## src/rtl/assert_tb_pkg.sv

```systemverilog
// Shared definitions for the obligation tracker: FSM state encoding and
// default widths/limits used by the tracker and its per-property slots.
package assert_tb_pkg;

    // Run controller states; the encoding is visible on the state port.
    typedef enum logic [1:0] {
        ST_IDLE   = 2'd0,
        ST_RUN    = 2'd1,
        ST_FAILED = 2'd2,
        ST_DONE   = 2'd3
    } state_e;

    localparam int DEF_NUM_PROPS = 2;
    localparam int DEF_CNT_W     = 16;
    localparam int DEF_CYC_LIMIT = 12;

    // Larger of two integers, for sizing registers at elaboration time.
    function automatic int max_int(input int a, input int b);
        return (a > b) ? a : b;
    endfunction

endpackage

```

## src/rtl/assert_obligation_tracker_slot.sv

```systemverilog
// One single-step implication (a |=> c) tracker: holds the pending
// obligation, evaluates it one cycle later and keeps saturating pass/fail
// counts plus a registered failure strobe.
module obligation_slot
    import assert_tb_pkg::*;
#(
    parameter int CNT_W = DEF_CNT_W
) (
    input  logic             clk,
    input  logic             rst_n,
    input  logic             i_clear,       // wipe counts and pending bit
    input  logic             i_active,      // controller is in RUN
    input  logic             i_flush,       // last RUN cycle: drop new obligation
    input  logic             i_antecedent,
    input  logic             i_consequent,
    output logic [CNT_W-1:0] o_pass_cnt,
    output logic [CNT_W-1:0] o_fail_cnt,
    output logic             o_fail_pulse,
    output logic             o_eval_fail    // combinational: failing this cycle
);

    localparam logic [CNT_W-1:0] CNT_MAX = '1;

    logic             r_pending;
    logic [CNT_W-1:0] r_pass_cnt;
    logic [CNT_W-1:0] r_fail_cnt;
    logic             r_fail_pulse;

    logic             w_eval;
    logic             w_pass;
    logic             w_fail;

    // An obligation is only judged while the run is active; outside RUN the
    // pending bit is already clear, so inputs have no effect.
    assign w_eval = r_pending & i_active;
    assign w_pass = w_eval & i_consequent;
    assign w_fail = w_eval & ~i_consequent;

    // Pending/evaluate/count: the old obligation is judged in the same cycle
    // a new one is registered, so back-to-back antecedents are never lost.
    always_ff @(posedge clk or negedge rst_n) begin
        if (!rst_n) begin
            r_pending    <= 1'b0;
            r_pass_cnt   <= '0;
            r_fail_cnt   <= '0;
            r_fail_pulse <= 1'b0;
        end else if (i_clear) begin
            r_pending    <= 1'b0;
            r_pass_cnt   <= '0;
            r_fail_cnt   <= '0;
            r_fail_pulse <= 1'b0;
        end else begin
            r_pending    <= i_active & ~i_flush & i_antecedent;
            r_fail_pulse <= w_fail;
            if (w_pass && (r_pass_cnt != CNT_MAX)) begin
                r_pass_cnt <= r_pass_cnt + CNT_W'(1);
            end
            if (w_fail && (r_fail_cnt != CNT_MAX)) begin
                r_fail_cnt <= r_fail_cnt + CNT_W'(1);
            end
        end
    end

    assign o_pass_cnt   = r_pass_cnt;
    assign o_fail_cnt   = r_fail_cnt;
    assign o_fail_pulse = r_fail_pulse;
    assign o_eval_fail  = w_fail;

endmodule

```

## src/rtl/assert_obligation_tracker.sv

```systemverilog
// Run controller for NUM_PROPS single-step implication properties. A start
// pulse opens a run of CYC_LIMIT+1 cycles; each slot counts passes/fails,
// the first failure is latched, and the run ends in DONE or (optionally on
// the first failure) FAILED with a one-cycle stop_req.
module assert_obligation_tracker
    import assert_tb_pkg::*;
#(
    parameter  int NUM_PROPS    = DEF_NUM_PROPS,
    parameter  int CNT_W        = DEF_CNT_W,
    parameter  int CYC_LIMIT    = DEF_CYC_LIMIT,
    parameter  int STOP_ON_FAIL = 1,
    localparam int ID_W         = (NUM_PROPS > 1) ? $clog2(NUM_PROPS) : 1
) (
    input  logic                       clk,
    input  logic                       rst_n,
    input  logic                       start,
    input  logic [NUM_PROPS-1:0]       antecedent,
    input  logic [NUM_PROPS-1:0]       consequent,
    output logic [NUM_PROPS*CNT_W-1:0] pass_cnt,
    output logic [NUM_PROPS*CNT_W-1:0] fail_cnt,
    output logic [NUM_PROPS-1:0]       fail_pulse,
    output logic [ID_W-1:0]            first_fail_id,
    output logic [CNT_W-1:0]           first_fail_cyc,
    output logic [1:0]                 state,
    output logic                       done,
    output logic                       stop_req
);

    // The run-cycle counter must always be able to reach CYC_LIMIT, even
    // when CNT_W is narrow; the latched failure cycle saturates to CNT_W.
    localparam int               CYC_W    = max_int(CNT_W, $clog2(CYC_LIMIT + 1));
    localparam logic [CYC_W-1:0] CYC_LAST = CYC_W'(CYC_LIMIT);
    localparam logic [CYC_W-1:0] FFC_MAX  = CYC_W'({CNT_W{1'b1}});
    localparam bit               STOP_EN  = (STOP_ON_FAIL != 0);

    state_e           r_state;
    logic [CYC_W-1:0] r_cyc;
    logic             r_restart;     // auto-enter RUN after a clearing IDLE cycle
    logic             r_fail_seen;
    logic [ID_W-1:0]  r_ff_id;
    logic [CNT_W-1:0] r_ff_cyc;
    logic             r_done;
    logic             r_stop_req;

    logic [NUM_PROPS-1:0] w_eval_fail;
    logic                 w_active;
    logic                 w_any_fail;
    logic                 w_fail_stop;
    logic                 w_at_limit;
    logic                 w_leave_run;
    logic                 w_clear;
    logic [ID_W-1:0]      w_ff_id;
    logic [CNT_W-1:0]     w_ff_cyc;

    assign w_active    = (r_state == ST_RUN);
    assign w_any_fail  = |w_eval_fail;
    assign w_fail_stop = STOP_EN & w_any_fail;
    assign w_at_limit  = w_active & (r_cyc == CYC_LAST);
    assign w_leave_run = w_active & (w_fail_stop | w_at_limit);
    assign w_clear     = start & ((r_state == ST_DONE) | (r_state == ST_FAILED));

    // Lowest failing property index wins when several fail together.
    always_comb begin
        w_ff_id = '0;
        for (int i = NUM_PROPS - 1; i >= 0; i--) begin
            if (w_eval_fail[i]) begin
                w_ff_id = ID_W'(i);
            end
        end
    end

    // Failure cycle as reported, clipped to the CNT_W output range.
    always_comb begin
        w_ff_cyc = r_cyc[CNT_W-1:0];
        if (r_cyc > FFC_MAX) begin
            w_ff_cyc = '1;
        end
    end

    // Run controller: state, cycle counter, first-failure latch and the
    // registered done/stop_req outputs.
    always_ff @(posedge clk or negedge rst_n) begin
        if (!rst_n) begin
            r_state     <= ST_IDLE;
            r_cyc       <= '0;
            r_restart   <= 1'b0;
            r_fail_seen <= 1'b0;
            r_ff_id     <= '0;
            r_ff_cyc    <= '0;
            r_done      <= 1'b0;
            r_stop_req  <= 1'b0;
        end else begin
            r_stop_req <= 1'b0;
            case (r_state)
                ST_IDLE: begin
                    if (start || r_restart) begin
                        r_state   <= ST_RUN;
                        r_cyc     <= '0;
                        r_restart <= 1'b0;
                        r_done    <= 1'b0;
                    end
                end
                ST_RUN: begin
                    if (w_any_fail && !r_fail_seen) begin
                        r_fail_seen <= 1'b1;
                        r_ff_id     <= w_ff_id;
                        r_ff_cyc    <= w_ff_cyc;
                    end
                    if (w_fail_stop) begin
                        r_state    <= ST_FAILED;
                        r_done     <= 1'b1;
                        r_stop_req <= 1'b1;
                    end else if (w_at_limit) begin
                        r_state    <= ST_DONE;
                        r_done     <= 1'b1;
                        r_stop_req <= 1'b1;
                    end else begin
                        r_cyc <= r_cyc + CYC_W'(1);
                    end
                end
                ST_FAILED, ST_DONE: begin
                    if (start) begin
                        r_state     <= ST_IDLE;
                        r_restart   <= 1'b1;
                        r_done      <= 1'b0;
                        r_cyc       <= '0;
                        r_fail_seen <= 1'b0;
                        r_ff_id     <= '0;
                        r_ff_cyc    <= '0;
                    end
                end
                default: begin
                    r_state <= ST_IDLE;
                end
            endcase
        end
    end

    // One obligation slot per property, counters packed by property index.
    for (genvar g = 0; g < NUM_PROPS; g++) begin : g_slot
        obligation_slot #(
            .CNT_W (CNT_W)
        ) u_slot (
            .clk          (clk),
            .rst_n        (rst_n),
            .i_clear      (w_clear),
            .i_active     (w_active),
            .i_flush      (w_leave_run),
            .i_antecedent (antecedent[g]),
            .i_consequent (consequent[g]),
            .o_pass_cnt   (pass_cnt[g*CNT_W +: CNT_W]),
            .o_fail_cnt   (fail_cnt[g*CNT_W +: CNT_W]),
            .o_fail_pulse (fail_pulse[g]),
            .o_eval_fail  (w_eval_fail[g])
        );
    end

    assign state          = r_state;
    assign done           = r_done;
    assign stop_req       = r_stop_req;
    assign first_fail_id  = r_ff_id;
    assign first_fail_cyc = r_ff_cyc;

endmodule

```

## config.mk

```make
export PLATFORM = ihp-sg13g2
export DESIGN_NAME = assert_obligation_tracker
export DESIGN_NICKNAME = d
export VERILOG_FILES = /design/src/rtl/assert_tb_pkg.sv /design/src/rtl/assert_obligation_tracker_slot.sv /design/src/rtl/assert_obligation_tracker.sv
export SDC_FILE = /design/constraint.sdc
export NUM_CORES = 1
export LEC_CHECK = 0
export ABC_AREA = 1
export BUFFER_PORTS_ARGS = -buffer_cell sg13g2_buf_2
export CAP_MARGIN = 40
export CORE_MARGIN = 20
export CORE_UTILIZATION = 40
export CTS_BUF_LIST = sg13g2_buf_8
export CTS_CLUSTER_SIZE = 6
export DETAILED_ROUTE_END_ITERATION = 6
export SLEW_MARGIN = 20
export SYNTH_ARGS = -nofsm -noshare
export SYNTH_HDL_FRONTEND = slang
export SYNTH_SLANG_ARGS = --single-unit
```

## constraint.sdc

```tcl
create_clock -name clk -period 3.52 [get_ports clk]
set_clock_uncertainty 0.1 [all_clocks]
set_input_delay 0.176 -clock clk [delete_from_list [all_inputs] [get_ports clk]]
set_output_delay 0.176 -clock clk [all_outputs]
set_load 0.005 [all_outputs]
```

-- Word-level counts from Yosys, hierarchy flattened
Cells that the tools add are included.
- flip-flop bits (word level): 107
- $add $sub $neg: 5
- eq/ne operators: 14
- multiplexer cells: 40
- bitwise operators: 17
- reductions and logical operators: 20
- operators with widths (kind ; number):
    16-bit 2-to-1 mux ; 13
    16-bit by 1-bit adder with 16-bit output (second input constant) ; 5
    16-bit != test (second input constant) ; 4
    16-bit one-hot mux with 3 select lines ; 1
    16-bit one-hot mux with 2 select lines ; 1
    16-bit by 4-bit equality test with 1-bit output (second input constant) ; 1
    1-bit 2-to-1 mux ; 16
    1-bit AND ; 12
    2-bit nonzero test ; 6
    2-bit != test (second input constant) ; 5
    3-bit AND reduction ; 3
    2-bit 2-to-1 mux ; 4
    1-bit one-hot mux with 2 select lines ; 3
    2-bit one-hot mux with 3 select lines ; 1
    1-bit logical AND ; 5
    2-bit equality test (second input constant) ; 2
    4-bit AND reduction ; 1
    2-bit OR reduction ; 2
    3-bit != test (second input constant) ; 1
    1-bit NOT ; 3
    1-bit one-hot mux with 3 select lines ; 1
    2-bit by 1-bit equality test with 1-bit output (second input constant) ; 1
    2-bit zero test ; 1
    1-bit OR ; 2
    other kinds (2) ; 2

-- Depth between registers and ports, before layout
Gate-level depths: netlist of run 1.
- depth after elaboration: 10
- gate-level depth with buffers: 16
- gate-level depth less buffers: 16

-- By module
From an unflattened synthesis of run 1, not the netlist that was laid out.
- cell total of the unflattened synthesis: 732
- area total of the unflattened synthesis: 10383.8 um2
- modules (own cells, without submodules) (module ; instances ; cells an instance ; area each (um2) ; seq. area each (um2)):
    obligation_slot ; 2 ; 264 ; 3579.8 ; 1665.6
    assert_obligation_tracker ; 1 ; 204 ; 3224.2 ; 1861.6

-- Worst setup path before layout of run 1
OpenSTA, ideal clock, no wires.
- path kind: flip-flop to flip-flop
- start: reg g_slot[1].u_slot.r_pass_cnt[0]
- end: reg g_slot[1].u_slot.r_pass_cnt[10]
- library setup time: 119 ps
- arrival time: 1512 ps
- data required time: 3301 ps
- setup slack: 1789 ps
- cell stages (with the launch flop): 16
- path buffers: 1
- period minus slack after synthesis: 1731 ps
- path through: dfrbpq_1 -> nand3_1 -> nor2b_2 -> nand2_2 -> nor2b_2 -> nand2_2 -> nor3_2 -> nand3_1 -> nor2b_2 -> nand2_2 -> nor2_2 -> nand2_2 -> nand2_2 -> buf_8 -> nand3_1 -> nand2_1
- word-level cells in the longest chain between the ends: 3
- RTL lines (element ; line ; source):
    start: declaration ; assert_obligation_tracker_slot.sv:25 ; logic [CNT_W-1:0] r_pass_cnt;
    start signal: assignment ; assert_obligation_tracker_slot.sv:56 ; r_pass_cnt <= r_pass_cnt + CNT_W'(1);
    16-bit by 1-bit adder with 16-bit output / 16-bit != test (equally long branches) ; assert_obligation_tracker_slot.sv:56, assert_obligation_tracker_slot.sv:55 ;
    16-bit 2-to-1 mux / 1-bit logical AND (equally long branches) ; assert_obligation_tracker_slot.sv:55 ; if (w_pass && (r_pass_cnt != CNT_MAX)) begin
    16-bit 2-to-1 mux / 2-bit nonzero test (equally long branches) ; -- ;
Several ways; a longest one is shown, not always the timed one. The select of a mux whose other input is x is not followed.
A chain may end at the register's enable or synchronous reset.

-- Worst setup path in the final report of run 1
- start: reg g_slot[0].u_slot.r_pass_cnt[0]
- end: reg g_slot[0].u_slot.r_pass_cnt[6]
- word-level cells in the longest chain between the ends: 3
- RTL lines (element ; line):
    start: declaration ; assert_obligation_tracker_slot.sv:25
    start signal: assignment ; assert_obligation_tracker_slot.sv:56
    16-bit by 1-bit adder with 16-bit output / 16-bit != test (equally long branches) ; assert_obligation_tracker_slot.sv:56, assert_obligation_tracker_slot.sv:55
    16-bit 2-to-1 mux / 1-bit logical AND (equally long branches) ; assert_obligation_tracker_slot.sv:55
    16-bit 2-to-1 mux / 2-bit nonzero test (equally long branches) ; --
Several ways; a longest one is shown, not always the timed one. The select of a mux whose other input is x is not followed.

==> results of run 1 <==
[layer usage]
layer,wire [µm],track usage (%)
Metal2,10300,16.9
Metal5,0,0
Metal4,192,0.0229
Metal3,8490,10.7
[registers in the layout, summed over array words and instances (netlist names), 2 cells and up]
signal,cells
g_slot.u_slot.o_fail_pulse,2
g_slot.u_slot.r_pending,2
first_fail_cyc,16
g_slot.u_slot.o_fail_cnt,32
r_cyc,16
g_slot.u_slot.o_pass_cnt,32
[cells in the final DEF (no fill, tap or decap)]
cell | Yosys | final
buf_2 | 5 | 93
dfrbpq_1 | 106 | 106
nor3_2 | 8 | 8
nand2b_1 | 13 | 13
inv_4 | 1 | 1
inv_2 | 3 | 3
nand2_1 | 136 | 136
xor2_1 | 9 | 9
nor2b_2 | 7 | 7
nor4_1 | 3 | 3
xnor2_1 | 9 | 9
buf_1 | 13 | 45
nor2b_1 | 6 | 6
nor2_2 | 1 | 1
nand4_1 | 46 | 46
o21ai_1 | 32 | 32
dlygate4sd3_1 | 0 | 3
nor2_1 | 28 | 28
and2_1 | 2 | 2
buf_8 | 4 | 17
a21o_1 | 5 | 5
inv_1 | 79 | 85
nand3_1 | 77 | 77
a21oi_1 | 19 | 19
nor3_1 | 10 | 10
a221oi_1 | 1 | 1
nand2_2 | 12 | 12
[logic make-up (layout without fill, tap and decap cells)]
| family | Yosys count | in the layout |
|---|---|---|
| xor+xnor | 18 | 18 |
| flops | 106 | 106 |
| compound gates | 57 | 57 |
| buf+inv | 109 | 247 |
| simple gates | 349 | 349 |
[cell type report]
class	count	area share, %
Clock buffer	17	3.59
Sequential cell	106	46.5
Inverter	83	4.14
Timing Repair Buffer	141	10.9
Multi-Input combinational cell	424	34.6
Clock inverter	6	0.292
[where the power goes]
| group | switching, W | internal (W) |
|---|---|---|
| sequential | 0.0000690 | 0.00182 |
| clock | 0.000295 | 0.000358 |
| combinational | 0.000321 | 0.000167 |
| total | 0.000685 | 0.00234 |
[stage by stage]
step	hold slack [ps]	setup WS, ps
final	68.6	1220
after global placement	180	1380
after CTS	61.7	1240
after detailed placement	183	1240
after floorplan	150	1790
after global routing	62.2	1010
[final timing paths]
kind / cells past startpoint / startpoint / to / slack (ps)
worst max-delay path: 17 / g_slot[0].u_slot.o_pass_cnt[0]$_DFFE_PN0P_ / g_slot[0].u_slot.o_pass_cnt[6]$_DFFE_PN0P_ / 1220
worst min-delay path: 1 / rst_n / g_slot[0].u_slot.o_fail_cnt[12]$_DFFE_PN0P_ / 70
worst max register to register: 17 / g_slot[0].u_slot.o_pass_cnt[0]$_DFFE_PN0P_ / g_slot[0].u_slot.o_pass_cnt[6]$_DFFE_PN0P_ / 1220
worst min register to register: 2 / first_fail_cyc[0]$_DFFE_PN0P_ / first_fail_cyc[0]$_DFFE_PN0P_ / 190
max in group asynchronous: 5 / rst_n / g_slot[1].u_slot.o_pass_cnt[4]$_DFFE_PN0P_ / 2280
min in group clk: 4 / consequent[1] / g_slot[1].u_slot.o_pass_cnt[13]$_DFFE_PN0P_ / 150
==> flow_summary.yaml, run 1 <==
sta:
  rsz0062_at_grt: "false"
  drv_fanout: 1
  slew_viol_final: 0
  min_period_ps: 2300
  finalCritPeriodShare_pct: 65.2
  relSlewSlack_pct: 81.5
  hold_violations: 0
  fmax_mhz: 436
  worstMarginPinSlew_ps: 465
  setup_viol: 0
  setup_tns_ps: 0
clock_network:
  ctsResizeCount: 0
  insertion_delay_ps: 240
  clk_path_buf_depth: 2
  htree_num_levels: 4
  cts.hold.buffers_added: 3
  numCtsBuffers: 17
  post-cts-setup-buffers: 0
  cts-root-buf: "buf_8"
  cts_tree: "done"
  cts_sinks: 106
  clk_pin_slew_ps: 30
worst_setup_path:
  critical_path.top_delay_family: "simple AND/OR/NAND/NOR gates"
  endpoint_kind: "flip-flop"
  critPathLaunchType: "flip-flop"
  critPathRequiredTime_ps: 3540
  cp_slowest_stage_delay_ps: 220
  crit_fanout: 8
  worstPathCellList: "nand2_2, nor2b_2, nand2_1, nor2b_2, nand2_2, nor2b_2, nand2_1, nor2b_2, nand3_1, nor3_2, nand3_1, nand2_2, buf_1, inv_2, buf_1, nand2_1, nand2_1"
  cp.arrival_ps: 2310
  path_class: "flip-flop to flip-flop"
  critPathBufInv: 3
  cpMaxStageDelayCell: "nand3_1"
synthesis:
  synth_comb_area_leader: "simple AND/OR/NAND/NOR gates"
  synth_seq_cells: 106
  synth_cell_types: 27
  synthTopCellsByArea: "dfrbpq_1, nand2_1, nand3_1"
  yosysTopAreaCell: "dfrbpq_1"
  yosys.area_share.simple_pct: 31.2
  synth_warnings: 1
  ys_seq_area_share_pct: 52.9
  synthMuxAreaShare_pct: 0
  synth_cells: 639
  synth_most_common_cell: "nand2_1"
  synth_compound_gate_area_share_pct: 5.51
  syn-num-nets: 646
  synth_xor_area_share_pct: 2.66
  syn-cell-area_mm2: 0.00981
  synth_flop_cell: "dfrbpq_1"
  netlist.area_leader.share_pct: 52.9
  synth_common_cells: "nand2_1, dfrbpq_1, inv_1"
  post_synth.cell_area_avg_um2: 15.4
power:
  leakage_nw: 824
  p_per_area_mw_per_mm2: 271
  ir_drop_v: 0.00462
  power_w: 0.00303
routing:
  ant_nets: 0
  drt_pass1_iterations: 4
  drc: 0
  vias: 4584
  drt-total-wl_um: 19000
  wire_per_inst_um: 24.4
  vias_per_cell: 5.90
  drt_iter0_drc: 232
place:
  globalplace.congestion: 0.516
  io_buffers: 93
  placed_cells: 751
  dp_hpwl_um: 14900
  postPlaceCellArea_mm2: 0.0107
finish:
  num-nets-final: 780
  layout.cells.non_filler: 777
  n_fill_cell: 1416
  multi_input_comb_area_mm2: 0.00387
  final_core_util_pct: 47.4
  diodes: 0
  drive_gt1_share_pct: 18.3
  stdcell_area_mm2: 0.0112
  seqCellArea_mm2: 0.00519
  areaGrowthSynthToFinish_pct: 13.9
floorplanning:
  coreArea_mm2: 0.0236
  io_pins: 94
  initial_core_util_pct: 41.6
  row_count: 40
  die_w_um: 197
  n_tap_cell: 0
  die_y_um: 197
  die-area_mm2: 0.0387
outcome:
  status: "finished, violations left"
  violations: "max-fanout violations"
global_route:
  grt_pass1_wl_um: 30400
  grt_max_degree: 17
  antenna_found_initial: 0
  grt_pass1_vias: 4677
  overflow: 0
  track_usage_pct: 6.75
min_path:
  hp-class: "primary input to asynchronous set/reset pin"
flow_run:
  cap_violations: 0
(Power assumes the default switching activity.)
==> run 2: changes to the inputs <==
--- a/config.mk
+++ b/config.mk
@@ -5,7 +5,7 @@
 export SDC_FILE = /design/constraint.sdc
 export NUM_CORES = 1
 export LEC_CHECK = 0
-export ABC_AREA = 1
+export ABC_AREA = 0
 export BUFFER_PORTS_ARGS = -buffer_cell sg13g2_buf_2
 export CAP_MARGIN = 40
 export CORE_MARGIN = 20
==> constraint.sdc (replaced) <==
create_clock -name clk -period 2.2 [get_ports clk]
set_clock_uncertainty 0.1 [all_clocks]
set_input_delay 0.11 -clock clk [delete_from_list [all_inputs] [get_ports clk]]
set_output_delay 0.11 -clock clk [all_outputs]
set_load 0.005 [all_outputs]
==> flow_summary.yaml, run 2 <==
finish:
  stdcell_area_mm2: 0.0112
  diodes: 0
  num-nets-final: 722
  areaGrowthSynthToFinish_pct: 12.8
  final_common_cell: "dfrbpq_1"
  mostFrequentLayoutCells: "dfrbpq_1, buf_2, nor2_1, o21ai_1, nand3_1"
  drive_gt1_share_pct: 17.9
floorplanning:
  initial_core_util_pct: 41.8
  coreArea_mm2: 0.0237
  io_pins: 94
  row_count: 40
  die_y_um: 197
  die_w_um: 197
  n_tap_cell: 0
  die-area_mm2: 0.0390
synthesis:
  ys_seq_area_share_pct: 52.4
  netlist.area_leader.share_pct: 52.4
  syn-cell-area_mm2: 0.00991
  synth_seq_cells: 106
  yosysTopAreaCell: "dfrbpq_1"
  synth_cell_types: 36
  synth_warnings: 1
  synth_common_cells: "dfrbpq_1, nor2_1, o21ai_1"
  post_synth.cell_area_avg_um2: 16.7
  synth_most_common_cell: "dfrbpq_1"
  synthTopCellsByArea: "dfrbpq_1, o21ai_1, nand3_1"
  syn-num-nets: 601
  synth_cells: 594
  synth_flop_cell: "dfrbpq_1"
worst_setup_path:
  ff2ff_path_depth: 7
  critPathLaunchType: "flip-flop"
  crit_fanout: 8
  critPathRequiredTime_ps: 2200
  endpoint_kind: "flip-flop"
  reg2reg_from: "done$_DFFE_PN0P_"
  path_class: "flip-flop to flip-flop"
  worstReg2RegEnd: "first_fail_cyc[4]$_DFFE_PN0P_"
  cp.arrival_ps: 1580
  r2r_slack_ps: 620
clock_network:
  cts_sinks: 106
  cts_tree: "done"
  insertion_delay_ps: 230
  cts.hold.buffers_added: 2
  htree_num_levels: 4
  cts-root-buf: "buf_8"
  clk_path_buf_depth: 2
  clk_pin_slew_ps: 30
  ctsResizeCount: 0
  post-cts-setup-buffers: 0
  numCtsBuffers: 17
sta:
  hold_violations: 0
  setup_tns_ps: 0
  drv_fanout: 1
  slew_viol_final: 0
  relSlewSlack_pct: 84.7
  finalCritPeriodShare_pct: 71.8
  worstMarginPinSlew_ps: 385
  min_period_ps: 1580
  fmax_mhz: 633
  setup_viol: 0
  rsz0062_at_grt: "false"
routing:
  ant_nets: 0
  dr_wl_metal4_um: 320
  drt_pass1_iterations: 4
  wl_metal2_um: 10600
  wire_per_inst_um: 28.3
  vias: 4751
  drt-total-wl_um: 20400
  vias_per_cell: 6.61
  drc: 0
  wl_metal3_um: 9460
  drt_iter0_drc: 207
global_route:
  track_usage_pct: 6.99
  grt_max_degree: 17
  grt_pass1_wl_um: 31600
  overflow: 0
  grt_pass1_vias: 4661
  antenna_found_initial: 0
place:
  dp_hpwl_um: 15800
  io_buffers: 93
  postPlaceCellArea_mm2: 0.0107
  globalplace.congestion: 0.523
power:
  power_w: 0.00502
  leakage_nw: 831
  p_per_area_mw_per_mm2: 449
  ir_drop_v: 0.00755
outcome:
  status: "finished, violations left"
  violations: "max-fanout violations"
flow_run:
  cap_violations: 0
min_path:
  hp-class: "primary input to asynchronous set/reset pin"
run 2: changes by cell type after synthesis, moves of 11 or more:
cell	change
a21oi_1	+22
a221oi_1	+11
and2_1	+21
inv_1	-42
nand2_1	-101
nand2_2	-12
nand3_1	-29
nand4_1	-23
nor2_1	+29
o21ai_1	+17
run 2: critical path, cell delays in order (launching register included):
cell	delay (ps)
dfrbpq_1	230
nand2b_2	180
buf_1	200
or3_1	160
buf_1	190
buf_1	200
nand3_1	130
o21ai_1	60
run 2: cell type report:
| class | count | area, µm² |
|---|---|---|
| fill | 1429 | 12600 |
| sequential | 106 | 5190 |
| multi-input combinational | 410 | 4110 |
| timing repair buffer | 143 | 1240 |
| clock buffer | 17 | 401 |
| inverter | 37 | 201 |
| clock inverter | 6 | 32.7 |
run 2: layer usage:
layer | part of all wire, % | track usage, %
Metal2 | 52 | 17.1
Metal3 | 46 | 11.5
Metal4 | 1.6 | 0
Metal5 | 0 | 0
run 2: worst max-delay path by stage:
stage,slack (ps),startpoint,to
after floorplan,830,done$_DFFE_PN0P_,g_slot[0].u_slot.o_fail_cnt[14]$_DFFE_PN0P_
after global placement,660,state[0]$_DFFE_PN0P_,g_slot[1].u_slot.o_pass_cnt[1]$_DFFE_PN0P_
after detailed placement,600,done$_DFFE_PN0P_,first_fail_cyc[4]$_DFFE_PN0P_
after CTS,610,r_cyc[4]$_DFFE_PN0P_,r_cyc[11]$_DFFE_PN0P_
after global routing,480,done$_DFFE_PN0P_,first_fail_cyc[4]$_DFFE_PN0P_
final,620,done$_DFFE_PN0P_,first_fail_cyc[4]$_DFFE_PN0P_
run 2: logic make-up after synthesis:
| logic type | Yosys count | synth area share (%) |
|---|---|---|
| AOI/OAI and AO/OA | 117 | 11.8 |
| xor gates and xnor gates | 20 | 2.93 |
| buffers and inverters | 78 | 6.12 |
| DFF | 106 | 52.4 |
| muxes | 4 | 0.732 |
| and+or+nand+nor | 269 | 26.1 |
run 2: through the flow:
step           setup WS, ps  utilization (%)  cells  hold slack [ps]
2_1_floorplan           830                -    594             96.5
3_3_place_gp            664             45.1    694              173
3_5_place_dp            600             45.1    694              170
4_1_cts                 615             47.1    719             28.4
5_1_grt                 482             47.1    719             20.6
6_report                620             47.1    719             19.7
run 2: power breakdown:
group	switching (W)	internal, W	total, W
Sequential	0.000148	0.00294	0.00309
Clock	0.000464	0.000572	0.00104
Combinational	0.000587	0.000304	0.000891
==> run 3: changes to the inputs <==
==> constraint.sdc (replaced) <==
create_clock -name clk -period 1.38 [get_ports clk]
set_clock_uncertainty 0.1 [all_clocks]
set_input_delay 0.069 -clock clk [delete_from_list [all_inputs] [get_ports clk]]
set_output_delay 0.069 -clock clk [all_outputs]
set_load 0.005 [all_outputs]
==> flow_summary.yaml, run 3 (same netlist as run 2, synthesis figures left out) <==
worst_setup_path:
  critical_path.top_delay_family: "simple AND/OR/NAND/NOR gates"
  cp.arrival_ps: 1340
  critPathRequiredTime_ps: 1400
  endpoint_kind: "flip-flop"
  r2r_slack_ps: 60
  cpMaxStageDelayCell: "or4_1"
  path_class: "flip-flop to flip-flop"
  worstPathCellList: "nand2b_2, buf_4, or4_1, nor4_2, a21o_1, and2_1"
  critPathBufInv: 1
  cp_slowest_stage_delay_ps: 220
  critPathLaunchType: "flip-flop"
  crit_fanout: 6
routing:
  drt_pass1_iterations: 4
  ant_nets: 0
  vias_per_cell: 6.27
  drt_iter0_drc: 225
  drt-total-wl_um: 20500
  vias: 4867
  wire_per_inst_um: 26.4
  drc: 0
power:
  p_clk_share_pct: 20.2
  leakage_nw: 810
  ir_drop_v: 0.00962
  p_per_area_mw_per_mm2: 700
  pwr-share-seq_pct: 59.2
  combPwrFrac_pct: 20.6
  power_switching_w: 0.00196
  switching_share_pct: 23.8
  internal_power_w: 0.00625
floorplanning:
  die_w_um: 197
  die_y_um: 197
  die-area_mm2: 0.0390
  initial_core_util_pct: 41.8
  io_pins: 94
  n_tap_cell: 0
  coreArea_mm2: 0.0237
  row_count: 40
sta:
  relSlewSlack_pct: 89.1
  hold_violations: 0
  setup_viol: 0
  setup_tns_ps: 0
  rsz0062_at_grt: "false"
  worstMarginPinSlew_ps: 273
  fmax_mhz: 759
  min_period_ps: 1320
  slew_viol_final: 0
  finalCritPeriodShare_pct: 95.5
  drv_fanout: 1
global_route:
  antenna_found_initial: 0
  track_usage_pct: 7.05
  grt_max_degree: 17
  grt_pass1_wl_um: 32100
  overflow: 0
  grt_pass1_vias: 4873
place:
  globalplace.congestion: 0.518
  io_buffers: 93
  dp_hpwl_um: 15900
finish:
  final_common_cell: "buf_2"
  final_core_util_pct: 49.4
  diodes: 0
  drive_gt1_share_pct: 19.8
  mostFrequentLayoutCells: "buf_2, dfrbpq_1, buf_1, nor2_1, o21ai_1"
  multi_input_comb_area_mm2: 0.00415
  areaGrowthSynthToFinish_pct: 18.3
  n_fill_cell: 1380
  num-nets-final: 779
  seqCellArea_mm2: 0.00519
clock_network:
  numCtsBuffers: 17
  htree_num_levels: 4
  cts_sinks: 106
  clk_pin_slew_ps: 30
  clk_path_buf_depth: 2
  cts_tree: "done"
  cts-root-buf: "buf_8"
  insertion_delay_ps: 240
outcome:
  status: "finished, violations left"
  violations: "max-fanout violations"
min_path:
  hp-class: "primary input to flip-flop"
flow_run:
  cap_violations: 0
[run 3: area by class of cell]
cell class | count | share of cell area, %
Multi-Input combinational cell | 410 | 35.4
Clock inverter | 6 | 0.279
Sequential cell | 106 | 44.3
Clock buffer | 17 | 3.42
Inverter | 37 | 1.72
Timing Repair Buffer | 200 | 14.9
[run 3: timing repair]
item | in CTS | in global routing
gates resized for setup | 0 | 13
setup buffers | 0 | 7
endpoints found under the setup margin | 0 | 41
hold buffers | 4 | 0
endpoints found under the hold margin | 4 | 0
[run 3: final timing paths]
| kind | from | cells after the start | to |
|---|---|---|---|
| setup / recovery | done$_DFFE_PN0P_ | 6 | g_slot[0].u_slot.o_pass_cnt[15]$_DFFE_PN0P_ |
| hold / removal | consequent[1] | 3 | g_slot[1].u_slot.o_fail_pulse$_DFF_PN0_ |
| setup reg to reg | done$_DFFE_PN0P_ | 6 | g_slot[0].u_slot.o_pass_cnt[15]$_DFFE_PN0P_ |
| hold reg to reg | first_fail_cyc[5]$_DFFE_PN0P_ | 2 | first_fail_cyc[5]$_DFFE_PN0P_ |
| max in group asynchronous | rst_n | 4 | r_cyc[3]$_DFFE_PN0P_ |
| min in group asynchronous | rst_n | 2 | g_slot[1].u_slot.o_pass_cnt[7]$_DFFE_PN0P_ |
[run 3: per-layer routing]
metal	routed length, µm	vias to the layer above	track usage (%)
Metal5	0	-	0
Metal4	305	0	0
Metal3	9460	55	11.8
Metal2	10700	2268	17.0
Metal1	-	2544	-
[run 3: metrics by stage]
| step | hold WS (ps) | total power [W] | setup slack [ps] | cell area, µm² | std cells |
|---|---|---|---|---|---|
| floorplan | 55.5 | 0.00585 | 10.5 | 9910 | 594 |
| global placement | 127 | 0.00653 | 62.6 | 11100 | 742 |
| detailed placement | 127 | 0.00659 | 26.7 | 11100 | 742 |
| CTS | 49.4 | 0.00825 | 16.6 | 11600 | 769 |
| global route | 37.1 | 0.00859 | 0.615 | 11700 | 776 |
| finish | 37.9 | 0.00821 | 62.0 | 11700 | 776 |
[run 3: power by group through the flow]
| stage | sequential (W) | combinational [W] | clock, W |
|---|---|---|---|
| after floorplan | 0.00489 | 0.000962 | 0 |
| after global placement | 0.00489 | 0.00164 | 0 |
| after detailed placement | 0.00490 | 0.00168 | 0 |
| after CTS | 0.00486 | 0.00170 | 0.00169 |
| after global routing | 0.00489 | 0.00189 | 0.00181 |
| final | 0.00486 | 0.00169 | 0.00165 |
[run 3: tightest hold or removal path, delay by kind of cell]
family	cells	cell delay, ps
AND/OR/NAND/NOR	2	200
buffers and inverters	1	60
